File: src/rtl/bist_pkg.sv
// Shared definitions for the MBIST data-pattern generator: background mode
// encodings and the maximal-length LFSR tap table for widths 2..32.
package bist_pkg;

    localparam int BIST_MODE_W = 3;

    localparam logic [BIST_MODE_W-1:0] BIST_MODE_SOLID     = 3'd0;
    localparam logic [BIST_MODE_W-1:0] BIST_MODE_CHECKER   = 3'd1;
    localparam logic [BIST_MODE_W-1:0] BIST_MODE_COLSTRIPE = 3'd2;
    localparam logic [BIST_MODE_W-1:0] BIST_MODE_WALK1     = 3'd3;
    localparam logic [BIST_MODE_W-1:0] BIST_MODE_LFSR      = 3'd4;

    // Tap masks for a left-shifting Fibonacci LFSR, feedback into bit0.
    // Bit (t-1) is set for every tap t of a primitive polynomial of degree w.
    function automatic logic [31:0] bist_lfsr_taps(input int w);
        logic [31:0] taps;
        case (w)
            2:       taps = 32'h0000_0003;
            3:       taps = 32'h0000_0006;
            4:       taps = 32'h0000_000C;
            5:       taps = 32'h0000_0014;
            6:       taps = 32'h0000_0030;
            7:       taps = 32'h0000_0060;
            8:       taps = 32'h0000_00B8;
            9:       taps = 32'h0000_0110;
            10:      taps = 32'h0000_0240;
            11:      taps = 32'h0000_0500;
            12:      taps = 32'h0000_0829;
            13:      taps = 32'h0000_100D;
            14:      taps = 32'h0000_2015;
            15:      taps = 32'h0000_6000;
            16:      taps = 32'h0000_D008;
            17:      taps = 32'h0001_2000;
            18:      taps = 32'h0002_0400;
            19:      taps = 32'h0004_0023;
            20:      taps = 32'h0009_0000;
            21:      taps = 32'h0014_0000;
            22:      taps = 32'h0030_0000;
            23:      taps = 32'h0042_0000;
            24:      taps = 32'h00E1_0000;
            25:      taps = 32'h0120_0000;
            26:      taps = 32'h0200_0023;
            27:      taps = 32'h0400_0013;
            28:      taps = 32'h0900_0000;
            29:      taps = 32'h1400_0000;
            30:      taps = 32'h2000_0029;
            31:      taps = 32'h4800_0000;
            32:      taps = 32'h8020_0003;
            default: taps = 32'h0000_0003;
        endcase
        return taps;
    endfunction

endpackage

File: src/rtl/bist_pat_dly.sv
// Read-latency delay line for {valid, data}; depth 0 degenerates to a wire.
// All stages clear asynchronously so in-flight reads never survive a reset.
module bist_pat_dly #(
    parameter int pWIDTH = 8,
    parameter int pDEPTH = 1
) (
    input  logic              bist_clk,
    input  logic              bist_rst_n,
    input  logic              in_vld,
    input  logic [pWIDTH-1:0] in_data,
    output logic              out_vld,
    output logic [pWIDTH-1:0] out_data
);

    generate
        if (pDEPTH == 0) begin : g_wire
            assign out_vld  = in_vld;
            assign out_data = in_data;
        end else begin : g_shift
            logic [pDEPTH-1:0] vld_q;
            logic [pWIDTH-1:0] data_q [pDEPTH];

            always_ff @(posedge bist_clk or negedge bist_rst_n) begin
                if (!bist_rst_n) begin
                    vld_q <= '0;
                    for (int i = 0; i < pDEPTH; i++) begin
                        data_q[i] <= '0;
                    end
                end else begin
                    vld_q[0]  <= in_vld;
                    data_q[0] <= in_data;
                    for (int i = 1; i < pDEPTH; i++) begin
                        vld_q[i]  <= vld_q[i-1];
                        data_q[i] <= data_q[i-1];
                    end
                end
            end

            assign out_vld  = vld_q[pDEPTH-1];
            assign out_data = data_q[pDEPTH-1];
        end
    endgenerate

endmodule

File: src/rtl/bist_data_gen.sv
// MBIST data-pattern generator: registered write data plus latency-aligned
// expected data. Define BIST_PAT_LFSR_EN to add the LFSR background (mode 4).
module bist_data_gen
    import bist_pkg::*;
#(
    parameter int pDATA_WIDTH = 8,
    parameter int pADDR_WIDTH = 10,
    parameter int pRD_LAT     = 1,
    parameter int pLFSR_SEED  = 1
) (
    input  logic                   bist_clk,
    input  logic                   bist_rst_n,
    input  logic                   pat_start,
    input  logic [BIST_MODE_W-1:0] pat_mode,
    input  logic                   pat_inv,
    input  logic                   pat_adv,
    input  logic [pADDR_WIDTH-1:0] bist_addr,
    input  logic                   rd_en,
    output logic [pDATA_WIDTH-1:0] wr_pat,
    output logic [pDATA_WIDTH-1:0] exp_pat,
    output logic                   exp_vld
);

    localparam logic [pDATA_WIDTH-1:0] COL_MASK  = pDATA_WIDTH'(32'hAAAA_AAAA);
    localparam logic [pDATA_WIDTH-1:0] WALK_INIT = pDATA_WIDTH'(1);

    logic [pDATA_WIDTH-1:0] walk_q;
    logic [pDATA_WIDTH-1:0] bg;
    logic [pDATA_WIDTH-1:0] pat_data;
    logic                   dly_vld;
    logic [pDATA_WIDTH-1:0] dly_data;
    logic                   unused_addr;

    // Only the address LSB matters for the checkerboard.
    assign unused_addr = ^bist_addr;

    // Walking-one register; pat_start has priority over pat_adv.
    always_ff @(posedge bist_clk or negedge bist_rst_n) begin
        if (!bist_rst_n) begin
            walk_q <= WALK_INIT;
        end else if (pat_start) begin
            walk_q <= WALK_INIT;
        end else if (pat_adv) begin
            walk_q <= {walk_q[pDATA_WIDTH-2:0], walk_q[pDATA_WIDTH-1]};
        end
    end

`ifdef BIST_PAT_LFSR_EN
    localparam logic [31:0]            SEED_32   = 32'(pLFSR_SEED);
    localparam logic [pDATA_WIDTH-1:0] LFSR_SEED = SEED_32[pDATA_WIDTH-1:0];
    localparam logic [31:0]            TAPS_32   = bist_lfsr_taps(pDATA_WIDTH);
    localparam logic [pDATA_WIDTH-1:0] LFSR_TAPS = TAPS_32[pDATA_WIDTH-1:0];

    logic [pDATA_WIDTH-1:0] lfsr_q;
    logic                   lfsr_fb;

    assign lfsr_fb = ^(lfsr_q & LFSR_TAPS);

    always_ff @(posedge bist_clk or negedge bist_rst_n) begin
        if (!bist_rst_n) begin
            lfsr_q <= LFSR_SEED;
        end else if (pat_start) begin
            lfsr_q <= LFSR_SEED;
        end else if (pat_adv) begin
            lfsr_q <= {lfsr_q[pDATA_WIDTH-2:0], lfsr_fb};
        end
    end
`endif

    // Background selection uses the pre-update walk/LFSR state.
    always_comb begin
        bg = '0;
        case (pat_mode)
            BIST_MODE_CHECKER:   bg = COL_MASK ^ {pDATA_WIDTH{bist_addr[0]}};
            BIST_MODE_COLSTRIPE: bg = COL_MASK;
            BIST_MODE_WALK1:     bg = walk_q;
`ifdef BIST_PAT_LFSR_EN
            BIST_MODE_LFSR:      bg = lfsr_q;
`endif
            default:             bg = '0;
        endcase
    end

    assign pat_data = bg ^ {pDATA_WIDTH{pat_inv}};

    // Stage p0: write data is registered every cycle, independent of rd_en.
    always_ff @(posedge bist_clk or negedge bist_rst_n) begin
        if (!bist_rst_n) begin
            wr_pat <= '0;
        end else begin
            wr_pat <= pat_data;
        end
    end

    bist_pat_dly #(
        .pWIDTH (pDATA_WIDTH),
        .pDEPTH (pRD_LAT)
    ) u_dly (
        .bist_clk   (bist_clk),
        .bist_rst_n (bist_rst_n),
        .in_vld     (rd_en),
        .in_data    (pat_data),
        .out_vld    (dly_vld),
        .out_data   (dly_data)
    );

    // Output stage: exp_pat holds its last value between valid reads.
    always_ff @(posedge bist_clk or negedge bist_rst_n) begin
        if (!bist_rst_n) begin
            exp_vld <= 1'b0;
            exp_pat <= '0;
        end else begin
            exp_vld <= dly_vld;
            if (dly_vld) begin
                exp_pat <= dly_data;
            end
        end
    end

endmodule

File: config.mk
export PLATFORM = ihp-sg13g2
export DESIGN_NAME = bist_data_gen
export DESIGN_NICKNAME = d
export VERILOG_FILES = /design/src/rtl/bist_pkg.sv /design/src/rtl/bist_pat_dly.sv /design/src/rtl/bist_data_gen.sv
export SDC_FILE = /design/constraint.sdc
export NUM_CORES = 1
export LEC_CHECK = 0
export BUFFER_PORTS_ARGS = -buffer_cell sg13g2_buf_2
export CORE_UTILIZATION = 35
export CTS_BUF_LIST = sg13g2_buf_4 sg13g2_buf_8
export DETAILED_ROUTE_END_ITERATION = 6
export PLACE_DENSITY = 0.58
export SETUP_SLACK_MARGIN = 0.2
export SKIP_CTS_REPAIR_TIMING = 1
export SLEW_MARGIN = 20
export SYNTH_ARGS = -nofsm -noshare
export SYNTH_HDL_FRONTEND = slang
export SYNTH_SLANG_ARGS = --single-unit
File: constraint.sdc
create_clock -name bist_clk -period 0.8 [get_ports bist_clk]
set_input_delay 0.12 -clock bist_clk [delete_from_list [all_inputs] [get_ports bist_clk]]
set_output_delay 0.12 -clock bist_clk [all_outputs]
set_load 0.02 [all_outputs]
==> run_results.csv <==
group,metric,value,unit
cts,cts_tree,"built",
route,wl,3.10,mm
route,vias_per_cell,4.97,
critical_path,worst_r2r_path_depth,3,
final_layout,layout-drive-gt1-share,0.458,
critical_path,max_stage_delay,0.21,ns
final_layout,fin_nets,161,
yosys,synth.area.top_cells,"dfrbpq_1 64%, mux2_1 7.3%, xnor2_1 5.9%",
power,pwr-share-seq,0.675,
floorplanning,tap_cells,0,
grt,grt_max_degree,9,
final_layout,multiInputGateArea,682,sq um
final_layout,antenna_cells,0,
critical_path,worstSetupStartpointType,"flop",
power,power,2880,uW
timing,max-slew-margin-rel,0.948,
critical_path,slowest_stage,"dfrbpq_1",
critical_path,cp_top_family,"flip-flops",
critical_path,critPathBufInv,1,
grt,grt_use_total,0.0359,
power,pwr-share-clk,0.169,
grt,antenna_found_initial,0,
yosys,synth_top_area_share,0.643,
cts,htreeDepth,2,
timing,slew_violations,0,
route,first_pass_iters,2,
floorplanning,dieArea,0.0121,sq mm
floorplanning,dieWidth,110,um
cts,clk_pin_slew,0.05,ns
timing,max_freq,1650,MHz
min_path,hold_class,"in -> reg",
cts,clkLatencyLatePin,0.19,ns
critical_path,required,0.68,ns
yosys,yosysWarnings,1,
floorplanning,core_area,0.00538,sq mm
power,swShare,0.161,
final_layout,stdcell_count,142,
yosys,synth_seq_cells,26,
power,combPwrFrac,0.156,
final_layout,syn2layout_area_growth,38.5,%
timing,fin_worst_skew,0.00227,ns
cts,cts_buffer_depth,2,
timing,tightest_slew,0.130,ns
critical_path,critPathMaxFanout,2,
timing,drv_fanout,0,
floorplanning,rows,19,
timing,hold_viol_final,0,
yosys,synth_cells,90,
floorplanning,die_h,110,um
critical_path,cp.arrival,0.49,ns
route,route.detailed.drc,0,
final_layout,regArea,0.00132,sq mm
critical_path,cp-endpoint,"wr_pat[1]",
yosys,syn_avg_cell_area,22.0,sq um
critical_path,cp.depth,1,
critical_path,ff2ff_setup_slack,0.20,ns
cts,root_buffer,"buf_4",
route,routed-via-count,706,
final_layout,layout_commonest_cell,"dfrbpq_2",
grt,grt_pass1_vias,759,
place,routabilityCongestion,0.475,
power,power_switching,464,uW
yosys,synth_area_leader_cell,"dfrbpq_1",
grt,grt_pass1_wl,4.69,mm
yosys,ys_seq_area_frac,0.643,
power,vdd_drop_max,0.0130,V
power,leakage,0.188,uW
critical_path,regToRegStartpoint,"walk_q[6]",
power,powerDensity,1050,mW/mm^2
cts,numCtsBuffers,5,
critical_path,crit_path_cell_trace,"buf_8",
place,post-dp-hpwl,2.37,mm
place,dp_cells,119,
place,io_buffer_count,26,
route,ant_nets,0,
route,routedWlPerCell,21.8,um
timing,period_share,0.758,
run_status,status,"finished clean",
yosys,syn-num-nets,109,
yosys,ys_types,14,
floorplanning,ioPinCount,36,
final_layout,num-fill-cells,301,
timing,setup_viol,0,
timing,period_needed,0.607,ns
grt,grt_remaining_overflow,0,
timing,rsz0062_at_grt,"true",
critical_path,crit_path_end_kind,"primary output",
final_layout,post-route-util,0.510,
run,maxCapViolations,0,
final_layout,final_cell_mix,"24 x dfrbpq_2, 17 x buf_8, 17 x buf_1",
floorplanning,start_util,0.368,
power,intPower,2420,uW
route,drt_iter0_markers,37,
critical_path,worstSetupPathType,"reg -> out",
timing,tns,0,ns
cts,cts.sink_count,26,
yosys,syn_area,0.00198,sq mm
critical_path,crit_start,"u_dly.out_data[1]",
critical_path,r2r-end,"u_dly.out_data[6]",
-- per-stage QoR --
| stage | setup WS, ns | hold slack [ns] | cell area, sq um |
|---|---|---|---|
| 5_1_grt | 0.153 | 0.0853 | 2740 |
| 3_5_place_dp | 0.105 | 0.212 | 2240 |
| 2_1_floorplan | 0.228 | 0.152 | 1980 |
| 3_3_place_gp | 0.119 | 0.212 | 2240 |
| 4_1_cts | 0.172 | 0.00823 | 2330 |
| 6_report | 0.193 | 0.0994 | 2740 |
-- cells by family (layout without fill, tap and decap cells) --
group,Yosys count,in the layout,share of synthesized area
AOI/OAI and AO/OA,16,16,0.0769
muxes,8,8,0.0733
and+or+nand+nor,29,29,0.134
xor gates and xnor gates,8,8,0.0587
buffers and inverters,3,55,0.0137
DFF,26,26,0.643
-- layout make-up --
class                      count  share of cell area
sequential                    26               0.480
timing repair buffer          48               0.240
clock inverter                 2             0.00397
multi-input combinational     61               0.249
clock buffer                   5              0.0265
-- Yosys cell counts --
cell,count
xnor2_1,8
a21oi_1,7
nand2b_1,12
mux2_1,8
buf_2,3
nor2_1,1
nor2b_2,4
nor2b_1,1
and2_1,3
dfrbpq_1,26
nand2_1,7
o21ai_1,5
a22oi_1,4
nor2_2,1
-- power groups by stage --
stage               clock [uW]  sequential [uW]  combinational [uW]
floorplan                    0             1970                 101
global placement             0             1910                 289
detailed placement           0             1920                 292
CTS                        510             1900                 293
global route               564             1950                 484
finish                     486             1940                 451
-- sequential cells by signal, summed over array words and instances (netlist names) --
register and count:
exp_pat 8, exp_vld 1, u_dly.out_data 8, u_dly.out_vld 1, walk_q 8
-- worst min path at each step --
stage | startpoint | end | depth (start not counted)
2_1_floorplan | rd_en | u_dly.out_vld | 0
3_3_place_gp | rd_en | u_dly.out_vld | 1
3_5_place_dp | rd_en | u_dly.out_vld | 1
4_1_cts | rd_en | u_dly.out_vld | 1
5_1_grt | pat_start | walk_q[1] | 2
6_report | pat_start | walk_q[4] | 2
-- per-layer routing --
metal / up-vias / wire length (um) / GRT usage
Metal5: - / 0 / 0
Metal4: 0 / 25 / 0
Metal3: 4 / 1340 / 0.0633
Metal2: 276 / 1740 / 0.0823
Metal1: 426 / - / -
(Power assumes the default switching activity.)
